===== src/rtl/vec_mem_unit_pkg.sv =====
// Shared vector-unit definitions: lane count, default widths, lane type and
// the load/store unit state encoding.
package vec_pkg;

  localparam int VEC_LANES     = 4;
  localparam int DEF_DATA_W    = 8;
  localparam int DEF_ADDR_W    = 16;
  localparam int DEF_REG_SEL_W = 3;

  typedef logic [DEF_DATA_W-1:0] lane_t;

  typedef enum logic [2:0] {
    IDLE,
    LD_ISSUE,
    LD_DRAIN,
    LD_WB,
    ST_WRITE
  } state_t;

endpackage


===== src/rtl/vec_mem_unit.sv =====
// Vector load/store unit: moves 4 byte lanes between a byte-wide synchronous
// memory and the vector register file, one request in flight at a time.
module vec_mem_unit
  import vec_pkg::*;
#(
  parameter int DATA_W    = DEF_DATA_W,
  parameter int ADDR_W    = DEF_ADDR_W,
  parameter int REG_SEL_W = DEF_REG_SEL_W
) (
  input  logic                 clk,
  input  logic                 reset,
  input  logic                 reqValid,
  output logic                 reqReady,
  input  logic                 reqIsStore,
  input  logic [ADDR_W-1:0]    reqAddr,
  input  logic [REG_SEL_W-1:0] reqReg,
  input  logic [DATA_W-1:0]    storeData_0,
  input  logic [DATA_W-1:0]    storeData_1,
  input  logic [DATA_W-1:0]    storeData_2,
  input  logic [DATA_W-1:0]    storeData_3,
  output logic [ADDR_W-1:0]    memAddr,
  output logic                 memRdEn,
  output logic                 memWrEn,
  output logic [DATA_W-1:0]    memWrData,
  input  logic [DATA_W-1:0]    memRdData,
  output logic                 regWrEn,
  output logic [REG_SEL_W-1:0] regToWrite,
  output logic [DATA_W-1:0]    regWriteData_0,
  output logic [DATA_W-1:0]    regWriteData_1,
  output logic [DATA_W-1:0]    regWriteData_2,
  output logic [DATA_W-1:0]    regWriteData_3,
  output logic                 done
);

  state_t                 state_q, state_d;
  logic [1:0]             cnt_q, cnt_d;
  logic [ADDR_W-1:0]      addr_q, addr_d;
  logic [REG_SEL_W-1:0]   reg_q, reg_d;
  logic [DATA_W-1:0]      ld_buf_q [VEC_LANES];
  logic [DATA_W-1:0]      ld_buf_d [VEC_LANES];
  logic [DATA_W-1:0]      st_buf_q [VEC_LANES];
  logic [DATA_W-1:0]      st_buf_d [VEC_LANES];
  logic [ADDR_W-1:0]      lane_addr;

  always_ff @(posedge clk) begin
    if (reset) begin
      state_q  <= IDLE;
      cnt_q    <= '0;
      addr_q   <= '0;
      reg_q    <= '0;
      ld_buf_q <= '{default: '0};
      st_buf_q <= '{default: '0};
    end else begin
      state_q  <= state_d;
      cnt_q    <= cnt_d;
      addr_q   <= addr_d;
      reg_q    <= reg_d;
      ld_buf_q <= ld_buf_d;
      st_buf_q <= st_buf_d;
    end
  end

  always_comb begin
    state_d   = state_q;
    cnt_d     = cnt_q;
    addr_d    = addr_q;
    reg_d     = reg_q;
    ld_buf_d  = ld_buf_q;
    st_buf_d  = st_buf_q;
    reqReady  = 1'b0;
    memAddr   = '0;
    memRdEn   = 1'b0;
    memWrEn   = 1'b0;
    memWrData = '0;
    regWrEn   = 1'b0;
    done      = 1'b0;
    // Wraps modulo 2^ADDR_W by width truncation.
    lane_addr = addr_q + {{(ADDR_W-2){1'b0}}, cnt_q};

    case (state_q)
      IDLE: begin
        reqReady = 1'b1;
        if (reqValid) begin
          addr_d   = reqAddr;
          reg_d    = reqReg;
          st_buf_d = '{storeData_0, storeData_1, storeData_2, storeData_3};
          cnt_d    = '0;
          state_d  = reqIsStore ? ST_WRITE : LD_ISSUE;
        end
      end
      LD_ISSUE: begin
        memRdEn = 1'b1;
        memAddr = lane_addr;
        // Read data lags the strobe by one cycle, so it belongs to the previous lane.
        if (cnt_q != 2'd0) begin
          ld_buf_d[cnt_q - 2'd1] = memRdData;
        end
        cnt_d = cnt_q + 2'd1;
        if (cnt_q == 2'd3) begin
          state_d = LD_DRAIN;
        end
      end
      LD_DRAIN: begin
        ld_buf_d[3] = memRdData;
        state_d     = LD_WB;
      end
      LD_WB: begin
        regWrEn = 1'b1;
        done    = 1'b1;
        state_d = IDLE;
      end
      ST_WRITE: begin
        memWrEn   = 1'b1;
        memAddr   = lane_addr;
        memWrData = st_buf_q[cnt_q];
        cnt_d     = cnt_q + 2'd1;
        if (cnt_q == 2'd3) begin
          done    = 1'b1;
          state_d = IDLE;
        end
      end
      default: state_d = IDLE;
    endcase
  end

  assign regToWrite     = reg_q;
  assign regWriteData_0 = ld_buf_q[0];
  assign regWriteData_1 = ld_buf_q[1];
  assign regWriteData_2 = ld_buf_q[2];
  assign regWriteData_3 = ld_buf_q[3];

endmodule


===== config.mk =====
export PLATFORM = asap7
export DESIGN_NAME = vec_mem_unit
export DESIGN_NICKNAME = d
export VERILOG_FILES = /design/src/rtl/vec_mem_unit_pkg.sv /design/src/rtl/vec_mem_unit.sv
export SDC_FILE = /design/constraint.sdc
export NUM_CORES = 1
export LEC_CHECK = 0
export BUFFER_PORTS_ARGS = -buffer_cell BUFx4_ASAP7_75t_R
export CORE_ASPECT_RATIO = 1.2
export CORE_MARGIN = 1
export CORE_UTILIZATION = 49
export CORNER = BC
export DETAILED_ROUTE_END_ITERATION = 12
export GPL_ROUTABILITY_DRIVEN = 0
export MAX_ROUTING_LAYER = M5
export PLACE_DENSITY_LB_ADDON = 0.1
export SLEW_MARGIN = 25
export SYNTH_ARGS = -nofsm -noshare
export SYNTH_HDL_FRONTEND = slang
export SYNTH_SLANG_ARGS = --single-unit

===== constraint.sdc =====
# times in ps, capacitances in fF
create_clock -name clk -period 260 [get_ports clk]
set_input_delay 52 -clock clk [delete_from_list [all_inputs] [get_ports clk]]
set_output_delay 52 -clock clk [all_outputs]
set_load 1 [all_outputs]

[Word level (Yosys, flattened, before mapping)]
Index checks and enable logic that the tools add are counted.
Operators by class
  multiplexer cells: 23
  magnitude comparators: 3
  eq/ne operators: 9
  bitwise gates (word level): 2
  reductions and logical operators: 11
  add/subtract/negate cells: 3
Operators with widths (count)
  2-to-1 mux 8 bit: 5
  bitwise mux 32 bit: 1
  adder 16 x 2 -> 16 bit: 1
  binary-select mux 8 bit (select 2 bit): 1
  demux 8 bit (select 2 bit): 1
  2-to-1 mux 16 bit: 1
  case mux 8 bit (2 select lines): 1
  2-to-1 mux 3 bit: 4
  case mux 3 bit (4 select lines): 1
  inequality test 2 bit, second input constant: 4
  AND reduction 2 bit: 4
  == test 3 x 2 -> 1 bit, second input constant: 2
  >= comparator 3 bit, second input constant: 2
  NOT 2 -> 3 bit: 2
  nonzero test 2 bit: 3
  2-to-1 mux 1 bit: 5
  case mux 2 bit (2 select lines): 1
  == test 3 x 1 -> 1 bit, second input constant: 1
  == test 3 bit, second input constant: 1
  zero test 3 bit: 1
  < comparator 3 x 1 -> 1 bit, second input constant: 1
  AND reduction 3 bit: 1
  adder 2 x 1 -> 2 bit, second input constant: 1
  == test 2 bit, second input constant: 1
  5 further kinds: 5
Storage, ports and cells
  register bits after elaboration: 88
  logic and storage cells: 63
  input bits: 63

[Logic depth before layout (Yosys ltp)]
Gate-level depths: netlist of the first run.
  word-level depth: 9
  mapped depth: 8
  gate-level depth less buffers: 6

[Worst setup path after synthesis of the first run]
OpenSTA, ideal clock, no wires.
  path type: register -> output
  from: register cnt_q[0]
  to: output memAddr[15]
  cell stages (with the launch flop): 9
  data arrival time: 221.3 ps
  path slack: -13.3 ps
  cells stage by stage: DFFHQNx1 > BUFx2 > NOR2x1 > FAx1 > OR4x1 > BUFx6f > OR4x2 > OR4x1 > AND3x2
On the way
  word-level cells in the longest chain between the ends: 2
RTL lines
  from (decl): RTL line vec_mem_unit.sv:36  | logic [1:0] cnt_q, cnt_d;
  from (signal assigned): RTL line vec_mem_unit.sv:55  | cnt_q <= cnt_d;
  adder 16 x 2 -> 16 bit: RTL line vec_mem_unit.sv:78  | lane_addr = addr_q + {{(ADDR_W-2){1'b0}}, cnt_q};
  2-to-1 mux 16 bit: RTL line vec_mem_unit.sv:80  | case (state_q)
  to (decl): RTL line vec_mem_unit.sv:21  | output logic [ADDR_W-1:0] memAddr,
Every way passes these cells.

[Worst setup path in the final report of the first run]
Same ends and word-level chain as after synthesis.

==> results of run 1 <==
-- flip-flops by register name, summed over array words and instances, names as in the netlist --
register,count
regToWrite,3
cnt_q,2
regWriteData_3,8
regWriteData_0,8
state_q,3
regWriteData_1,8
addr_q,16
st_buf_q,32
regWriteData_2,8
-- power breakdown --
part           switching (mW)  internal [mW]
Clock                   0.184          0.188
Sequential             0.0869          0.728
Combinational           0.433          0.537
-- worst min path at each step --
| stage | from | to | slack (ps) | cells past startpoint |
|---|---|---|---|---|
| floorplan | regWriteData_0[0]$_SDFFE_PP0P_ | regWriteData_0[0]$_SDFFE_PP0P_ | 55 | 2 |
| global placement | regWriteData_0[6]$_SDFFE_PP0P_ | regWriteData_0[6]$_SDFFE_PP0P_ | 56 | 2 |
| detailed placement | regWriteData_3[7]$_SDFFE_PP0P_ | regWriteData_3[7]$_SDFFE_PP0P_ | 56 | 2 |
| CTS | reqAddr[3] | addr_q[3]$_SDFFE_PP0P_ | 25 | 2 |
| global route | storeData_0[3] | st_buf_q[27]$_SDFFE_PP0P_ | 21 | 2 |
| finish | reqReg[2] | regToWrite[2]$_SDFFE_PP0P_ | 25 | 2 |
-- per-layer routing --
metal  wire, microns  vias up  track usage
M7                 0        -            -
M6                 0        0            -
M5                59        0       0.0373
M4               116       83       0.0355
M3               652      273        0.173
M2               523     2542        0.205
M1                 -     1904            -
-- worst reg2reg max path, delay by kind of cell, from the launching register on --
family	cells	stage delay [ps]
AO/OA/AOI/OAI	1	22
AND/OR/NAND/NOR	3	98
buffers and inverters	3	49
flip-flops	1	46
-- metrics by stage --
stage	worst slack (ps)	TNS [ps]	util	instance area, sq um
after floorplan	-5.50	-5.50	-	61.6
after global placement	3.95	0	0.610	75.3
after detailed placement	0.927	0	0.610	75.3
after CTS	-48.9	-482	0.633	78.1
after global routing	-57.4	-534	0.651	80.3
final	-47.7	-416	0.651	80.3
-- layout by cell type, fill, tap and decap left out, drive strengths merged, types with 8 or more instances in the layout --
master,count
NOR2,8
AND3,12
OR4,10
BUF,174
INV,64
OA21,11
OA211,101
DFFHQN,88
AO21,27
NAND2,85
-- repair_timing --
action                                  CTS  global route
resized for setup                        21            27
cloned                                    0             2
setup buffers                             2            15
pin swaps                                13            15
endpoints found under the setup margin   23            25
hold buffers                              0             0
-- kinds of logic (layout without fill, tap and decap cells) --
| family | count (synthesis) | after routing | synth area share |
|---|---|---|---|
| buffers and inverters | 104 | 238 | 0.0992 |
| XOR/XNOR | 5 | 5 | 0.0131 |
| AND/OR/NAND/NOR | 136 | 136 | 0.199 |
| adder cells (fa/ha/maj) | 2 | 2 | 0.00546 |
| flip-flops | 88 | 88 | 0.418 |
| AO/OA/AOI/OAI | 147 | 147 | 0.266 |
-- layout make-up --
class / count / area share
well taps: 90 / 0.0327
multi-input cells: 290 / 0.374
repair buffers: 160 / 0.212
clock inverters: 2 / 0.00236
clock buffers: 14 / 0.0236
inverters: 62 / 0.0350
flip-flops and latches: 88 / 0.320
==> results.py, run 1 <==
metrics = {
    "drt": {
        "vias": 4802,
        "drc": 0,
        "drt_first_iter_violations": 119,
        "detail-route-antenna-nets": 0,
        "routedWlPerCell_microns": 1.92,
        "viasPerCell": 6.80,
        "wl_microns": 1350,
        "drt-pass1-iter-count": 3,
    },
    "worst_setup_path": {
        "max_stage_delay_ps": 46,
        "path_max_fanout": 5,
        "worstReg2RegEnd": "regWriteData_2[3]$_SDFFE_PP0P_",
        "end_kind": "output pin",
        "cp-startpoint": "cnt_q[0]$_SDFFE_PP0P_",
        "r2r_start": "cnt_q[0]$_SDFFE_PP0P_",
        "crit_buf_inv": 1,
        "critPathKind": "register to output pin",
        "reg2regPathDepth": 7,
        "cp.required_ps": 208,
        "worstSetupEndpoint": "memAddr[15]",
        "r2r_slack_ps": 38,
        "worstPathCellList": "NOR2x2, FAx1, OR4x1, OR4x2, OR4x1, AND3x2, BUFx6f",
        "cp.arrival_ps": 256,
        "critPathLaunchType": "register",
        "crit_top_cell": "OR4x1",
        "crit_family": "simple AND/OR/NAND/NOR gates",
        "worst-path-stages": 7,
        "worst_path_max_delay_cell": "DFFHQNx1",
    },
    "sta": {
        "fmax_mhz": 3250,
        "fin_ws_ps": -47.7,
        "hold_viol_final": 0,
        "finClkSkew_ps": 2.35,
        "setup_viol": 11,
        "min_period_over_period": 1.18,
        "grt_setup_unrepaired": "yes",
        "worst_slew_pin_slew_ps": 106,
        "slew_headroom": 0.668,
        "slew_viol_final": 0,
        "whs_ps": 24.9,
        "period_needed_ps": 308,
    },
    "grt": {
        "grt_max_degree": 91,
        "grt_pass1_wl_microns": 2100,
        "track_usage": 0.120,
        "globalRouteOverflowTotal": 0,
        "grt_pass1_vias": 4484,
    },
    "synth": {
        "ys_seq_elements": 88,
        "yosys-top-cells-area": "DFFHQNx1, OA211x2, NAND2x1, INVx1, AO21x1",
        "synth_top_cell_by_area": "DFFHQNx1",
        "synth.cell_area_sq_um": 61.4,
        "avgSynthCellArea_sq_um": 0.127,
        "syn_nets": 546,
        "synth_most_common_cell": "OA211x2",
        "ys.flop_type": "DFFHQNx1",
        "synth_common_cells": "OA211x2, DFFHQNx1, NAND2x1, INVx1, BUFx2",
        "synthDistinctLibCells": 31,
        "synth_seq_area_share": 0.418,
        "yosys_warnings": 1,
        "synth_top_area_frac": 0.418,
        "syn_inst": 482,
        "synth-async-reset-ratio": 0,
    },
    "die": {
        "initial_core_util": 0.498,
        "core_area_sq_um": 123,
        "rows": 45,
        "dieArea_sq_um": 174,
        "die_w_microns": 12.2,
        "top_level_ports": 127,
        "die_height_microns": 14.3,
    },
    "cts": {
        "path_clk_slew_ps": 23,
        "numCtsBuffers": 9,
        "cts_root_buf": "BUFx4",
        "clock_path_buffers": 2,
        "h-tree-depth": 3,
        "cts_num_sinks": 88,
        "clk_latency_ps": 47,
        "cts_tree": "built",
    },
    "power_and_ir_drop": {
        "power_density_nw_per_um2": 26900,
        "p_leak_nw": 55.9,
        "power_mw": 2.16,
        "ir_drop_v": 0.0105,
    },
    "outcome": {
        "status": "complete, but fails checks",
        "violations": "negative setup slack",
    },
    "min_path": {
        "hold_class": "input pin to register",
    },
    "placement": {
        "placed_cells": 673,
        "post-dp-hpwl_microns": 906,
        "port_buffers": 126,
    },
    "finish": {
        "regArea_sq_um": 25.7,
        "multi_input_area_sq_um": 30.0,
        "nets": 675,
        "num-fill-cells": 679,
        "syn_to_final_growth_pct": 30.7,
        "layout-drive-gt1-share": 0.524,
        "stdcell_count": 706,
        "n_antenna_cell": 0,
    },
    "flow_run": {
        "drv_cap": 0,
    },
}
Power figures use the tool's default switching activity.
==> run 2, diff against run 1 <==
--- a/config.mk
+++ b/config.mk
@@ -8,7 +8,7 @@
 export BUFFER_PORTS_ARGS = -buffer_cell BUFx4_ASAP7_75t_R
 export CORE_ASPECT_RATIO = 1.2
 export CORE_MARGIN = 1
-export CORE_UTILIZATION = 49
+export CORE_UTILIZATION = 50
 export CORNER = BC
 export DETAILED_ROUTE_END_ITERATION = 12
 export GPL_ROUTABILITY_DRIVEN = 0
==> constraint.sdc (replaced) <==
# times in ps, capacitances in fF
create_clock -name clk -period 390 [get_ports clk]
set_input_delay 78 -clock clk [delete_from_list [all_inputs] [get_ports clk]]
set_output_delay 78 -clock clk [all_outputs]
set_load 1 [all_outputs]
==> results.py, run 2 (same netlist as run 1, synthesis figures left out) <==
metrics = {
    "cts": {
        "h-tree-depth": 3,
        "post-cts-setup-buffer-count": 0,
        "cts_tree": "built",
        "hold_buffers": 0,
        "clk_latency_ps": 48,
        "cts_root_buf": "BUFx4",
        "numCtsBuffers": 9,
        "cts_num_sinks": 88,
        "clock_path_buffers": 2,
        "path_clk_slew_ps": 21,
    },
    "worst_setup_path": {
        "cp.required_ps": 312,
        "critPathKind": "register to output pin",
        "path_max_fanout": 10,
        "end_kind": "output pin",
        "max_stage_delay_ps": 49,
        "worstPathCellList": "NOR2x1, FAx1, OR4x2, OR4x2, OR4x1, AND3x2, BUFx4",
        "crit_top_cell": "OR4x2",
        "cp.arrival_ps": 297,
        "worst_path_max_delay_cell": "OR4x2",
        "critPathLaunchType": "register",
    },
    "sta": {
        "setup_viol": 0,
        "finClkSkew_ps": 2.98,
        "min_period_over_period": 0.961,
        "slew_headroom": 0.505,
        "final.setup.tns_ps": 0,
        "fmax_mhz": 2670,
        "slew_viol_final": 0,
        "hold_viol_final": 0,
        "worst_slew_pin_slew_ps": 159,
        "period_needed_ps": 375,
        "fin_ws_ps": 15.3,
        "grt_setup_unrepaired": "no",
    },
    "placement": {
        "port_buffers": 126,
        "dp_slack_ps": 61.2,
        "post-dp-hpwl_microns": 909,
        "placed_cells": 660,
    },
    "grt": {
        "grt_max_degree": 91,
        "globalRouteOverflowTotal": 0,
        "grt_pass1_wl_microns": 2110,
        "grt_pass1_vias": 4518,
        "track_usage": 0.122,
    },
    "finish": {
        "stdcell_count": 676,
        "regMostFlops": "st_buf_q",
        "layout-drive-gt1-share": 0.490,
        "final_common_cell": "BUFx4",
        "n_antenna_cell": 0,
        "num-fill-cells": 675,
        "post-route-util": 0.638,
        "reg.largest.list": "st_buf_q: 32 flops, addr_q: 16 flops",
        "nets": 647,
        "syn_to_final_growth_pct": 23.9,
        "largest_reg_flops": 32,
        "layout_common_cells": "BUFx4, OA211x2, DFFHQNx1",
    },
    "flow_run": {
        "drv_cap": 0,
    },
    "drt": {
        "vias": 4651,
        "detail-route-antenna-nets": 0,
        "drt-pass1-iter-count": 4,
        "routedWlPerCell_microns": 1.94,
        "wl_microns": 1310,
        "viasPerCell": 6.88,
        "drc": 0,
        "drt_first_iter_violations": 88,
    },
    "power_and_ir_drop": {
        "power_mw": 1.36,
        "p_leak_nw": 49.6,
        "ir_drop_v": 0.00495,
        "power_density_nw_per_um2": 17900,
    },
    "outcome": {
        "status": "completed",
    },
    "die": {
        "top_level_ports": 127,
        "initial_core_util": 0.515,
        "dieArea_sq_um": 171,
        "die_height_microns": 14.1,
        "core_area_sq_um": 119,
        "die_w_microns": 12.1,
        "rows": 44,
    },
    "min_path": {
        "hold_class": "input pin to register",
    },
}
-- run 2: changes by cell type in the layout (fill, tap and decap cells not counted), moves of 13 or more --
cell    delta
BUFx3     -16
BUFx4     +14
BUFx4f    -13
BUFx6f    -13
-- run 2: per-layer routing --
metal	vias up	routed length, microns	global-route usage
M1	1848	-	-
M2	2453	513	0.202
M3	274	613	0.183
M4	76	114	0.0326
M5	0	68	0.0392
M6	0	0	-
M7	-	0	-
-- run 2: what timing repair did --
action	in CTS	in global routing
resized for setup	0	1
hold endpoints to repair	0	0
endpoints found under the setup margin	0	1
-- run 2: critical path: cells and delay by family, from the launching register on --
family,cells,cell delay (ps)
buf+inv,1,18
simple gates,5,151
fa+ha+maj,1,31
flops,1,47
-- run 2: area by class of cell --
class / instances / area (sq um) / share of cell area
multi-input combinational: 290 / 29.7 / 0.390
sequential: 88 / 25.7 / 0.337
timing repair buffer: 132 / 13.4 / 0.176
inverter: 62 / 2.73 / 0.0358
tap: 88 / 2.57 / 0.0337
clock buffer: 13 / 1.90 / 0.0249
clock inverter: 3 / 0.219 / 0.00287
-- run 2: final timing paths --
path / from / to / slack [ps] / depth (start not counted)
setup / recovery: addr_q[0]$_SDFFE_PP0P_ / memAddr[15] / 15 / 7
hold / removal: reqReg[1] / regToWrite[1]$_SDFFE_PP0P_ / 53 / 2
setup reg to reg: state_q[0]$_SDFFE_PP0P_ / st_buf_q[30]$_SDFFE_PP0P_ / 154 / 5
hold reg to reg: regWriteData_2[4]$_SDFFE_PP0P_ / regWriteData_2[4]$_SDFFE_PP0P_ / 57 / 2
-- run 2: power by group --
part	switching [mW]	internal, mW
Sequential	0.0712	0.485
Combinational	0.251	0.303
Clock	0.119	0.131
Total	0.441	0.918
-- run 2: metrics by stage --
step	hold WS, ps	cell area, sq um
2_1_floorplan	55.5	61.4
3_3_place_gp	56.4	74.0
3_5_place_dp	56.1	74.0
4_1_cts	52.1	76.1
5_1_grt	50.9	76.2
6_report	53.3	76.2
==> run 3, diff against run 2 <==
--- a/config.mk
+++ b/config.mk
@@ -5,6 +5,7 @@
 export SDC_FILE = /design/constraint.sdc
 export NUM_CORES = 1
 export LEC_CHECK = 0
+export ABC_AREA = 1
 export BUFFER_PORTS_ARGS = -buffer_cell BUFx4_ASAP7_75t_R
 export CORE_ASPECT_RATIO = 1.2
 export CORE_MARGIN = 1
==> results.py, run 3 <==
metrics = {
    "synth": {
        "ys.flop_type": "DFFHQNx1",
        "synth_most_common_cell": "AOI21x1",
        "yosys-top-cells-area": "DFFHQNx1, AOI21x1, OA21x2, OAI21x1, INVx1",
        "synth_top_cell_by_area": "DFFHQNx1",
        "ys_seq_elements": 88,
        "synth_common_cells": "AOI21x1, DFFHQNx1, INVx1, OA21x2, OAI21x1",
        "syn_inst": 506,
        "synth.cell_area_sq_um": 66.2,
        "yosys_warnings": 1,
        "synth_top_area_frac": 0.388,
        "syn_nets": 570,
        "synthDistinctLibCells": 24,
        "synth-async-reset-ratio": 0,
        "avgSynthCellArea_sq_um": 0.131,
        "synth_seq_area_share": 0.388,
    },
    "cts": {
        "numCtsBuffers": 9,
        "ctsResizeCount": 0,
        "cts_root_buf": "BUFx4",
        "clk_latency_ps": 49,
        "post-cts-setup-buffer-count": 0,
        "clock_path_buffers": 2,
        "cts_tree": "built",
        "hold_buffers": 0,
        "path_clk_slew_ps": 21,
        "cts_num_sinks": 88,
        "h-tree-depth": 3,
    },
    "drt": {
        "vias": 4549,
        "detail-route-antenna-nets": 0,
        "routedWlPerCell_microns": 1.82,
        "wl_microns": 1300,
        "viasPerCell": 6.41,
        "drc": 0,
        "drt_first_iter_violations": 116,
        "drt-pass1-iter-count": 4,
    },
    "grt": {
        "globalRouteOverflowTotal": 0,
        "grt_pass1_wl_microns": 2100,
        "grt_max_degree": 57,
        "grt_pass1_vias": 4678,
        "track_usage": 0.117,
    },
    "worst_setup_path": {
        "worstPathCellList": "NAND2x2, NOR2x1, NOR2x2, INVx2, OAI21x1, AOI21x1, BUFx4",
        "cp.arrival_ps": 292,
        "max_stage_delay_ps": 66,
        "path_max_fanout": 13,
        "crit_buf_inv": 2,
        "crit_family": "simple AND/OR/NAND/NOR gates",
        "worst_path_max_delay_cell": "DFFHQNx1",
        "r2r_slack_ps": 157,
        "critPathLaunchType": "register",
        "end_kind": "output pin",
        "critPathKind": "register to output pin",
        "cp.required_ps": 312,
    },
    "flow_run": {
        "drv_cap": 0,
    },
    "die": {
        "die_height_microns": 14.6,
        "initial_core_util": 0.511,
        "core_area_sq_um": 129,
        "rows": 46,
        "dieArea_sq_um": 183,
        "die_w_microns": 12.5,
        "top_level_ports": 127,
    },
    "sta": {
        "worst_slew_pin_slew_ps": 173,
        "finClkSkew_ps": 3.27,
        "slew_headroom": 0.459,
        "setup_viol": 0,
        "slew_viol_final": 0,
        "hold_viol_final": 0,
        "grt_setup_unrepaired": "no",
        "final.setup.tns_ps": 0,
        "period_needed_ps": 370,
        "fmax_mhz": 2700,
        "min_period_over_period": 0.949,
    },
    "finish": {
        "nets": 677,
        "largest_reg_flops": 32,
        "reg.largest.list": "st_buf_q: 32 flops, addr_q: 16 flops",
        "regMostFlops": "st_buf_q",
        "num-fill-cells": 726,
        "fin_area_sq_um": 81.2,
        "n_antenna_cell": 0,
        "layout_common_cells": "BUFx4, AOI21x1, DFFHQNx1",
        "syn_to_final_growth_pct": 22.7,
        "final_common_cell": "BUFx4",
        "post-route-util": 0.627,
        "layout-drive-gt1-share": 0.372,
    },
    "power_and_ir_drop": {
        "power.share.switching": 0.397,
        "internal_power_uw": 788,
        "p_leak_nw": 47.0,
        "ir_drop_v": 0.0100,
        "combinationalPowerShare": 0.415,
        "clockPowerShare": 0.154,
        "power_density_nw_per_um2": 16100,
        "power_mw": 1.31,
        "seqPwrFrac": 0.431,
        "switching_power_uw": 519,
    },
    "min_path": {
        "hold_class": "register to register",
    },
    "placement": {
        "placed_cell_area_sq_um": 79.0,
        "port_buffers": 126,
        "post-dp-hpwl_microns": 1020,
    },
    "outcome": {
        "status": "completed",
    },
}
## run 3: cell count changes after synthesis, sizes merged, moves of 10 or more
cell   before  now
OAI21       3   39
INV        62   75
NAND2      85   27
OR4        10    0
NOR2        8   31
AOI21       1   97
AO21       27   10
OA211     101    0
OA21       11   62
## run 3: power groups by stage
stage	combinational, mW	sequential, mW	clock, mW
global placement	0.540	0.577	0
finish	0.543	0.563	0.201
global route	0.570	0.570	0.214
detailed placement	0.544	0.579	0
floorplan	0.474	0.550	0
CTS	0.545	0.564	0.204
## run 3: worst register-to-register path, stage delays in order, from the launching register on
cell and delay, ps:
DFFHQNx1 64, NAND2x2 22, NOR2x2 15, NAND2x2 10, BUFx3 55, OAI21x1 42, AOI21x1 13
## run 3: final cells by class
type | instances | area [sq um] | area share
inverters | 75 | 3.35 | 0.0413
clock inverters | 7 | 1.25 | 0.0154
repair buffers | 131 | 13.3 | 0.164
well taps | 92 | 2.68 | 0.0330
flip-flops and latches | 88 | 25.7 | 0.316
multi-input cells | 308 | 34.0 | 0.419
clock buffers | 9 | 0.919 | 0.0113
## run 3: kinds of logic after synthesis
kind of cell,count (synthesis),synth area share
DFF,88,0.388
AOI/OAI and AO/OA,224,0.382
and+or+nand+nor,83,0.129
adders and majority gates,1,0.00309
buffers and inverters,110,0.0978
## run 3: final timing paths
| kind | from | end | depth (start not counted) |
|---|---|---|---|
| worst max-delay path | state_q[1]$_SDFFE_PP0P_ | memAddr[12] | 7 |
| worst min-delay path | st_buf_q[21]$_SDFFE_PP0P_ | st_buf_q[21]$_SDFFE_PP0P_ | 1 |
| worst max register to register | state_q[1]$_SDFFE_PP0P_ | st_buf_q[17]$_SDFFE_PP0P_ | 6 |
| worst min register to register | st_buf_q[21]$_SDFFE_PP0P_ | st_buf_q[21]$_SDFFE_PP0P_ | 1 |
## run 3: metrics by stage
| stage | instances | worst slack (ps) | hold slack (ps) |
|---|---|---|---|
| 2_1_floorplan | 506 | 112 | 35.1 |
| 3_3_place_gp | 694 | 81.8 | 35.8 |
| 3_5_place_dp | 694 | 76.2 | 36.2 |
| 4_1_cts | 710 | 20.1 | 36.4 |
| 5_1_grt | 710 | 4.80 | 37.5 |
| 6_report | 710 | 19.9 | 36.2 |
## run 3: layer usage
| metal | track usage | wire length, microns |
|---|---|---|
| M2 | 0.192 | 496 |
| M7 | - | 0 |
| M6 | - | 0 |
| M4 | 0.0401 | 113 |
| M5 | 0.0400 | 79 |
| M3 | 0.171 | 607 |
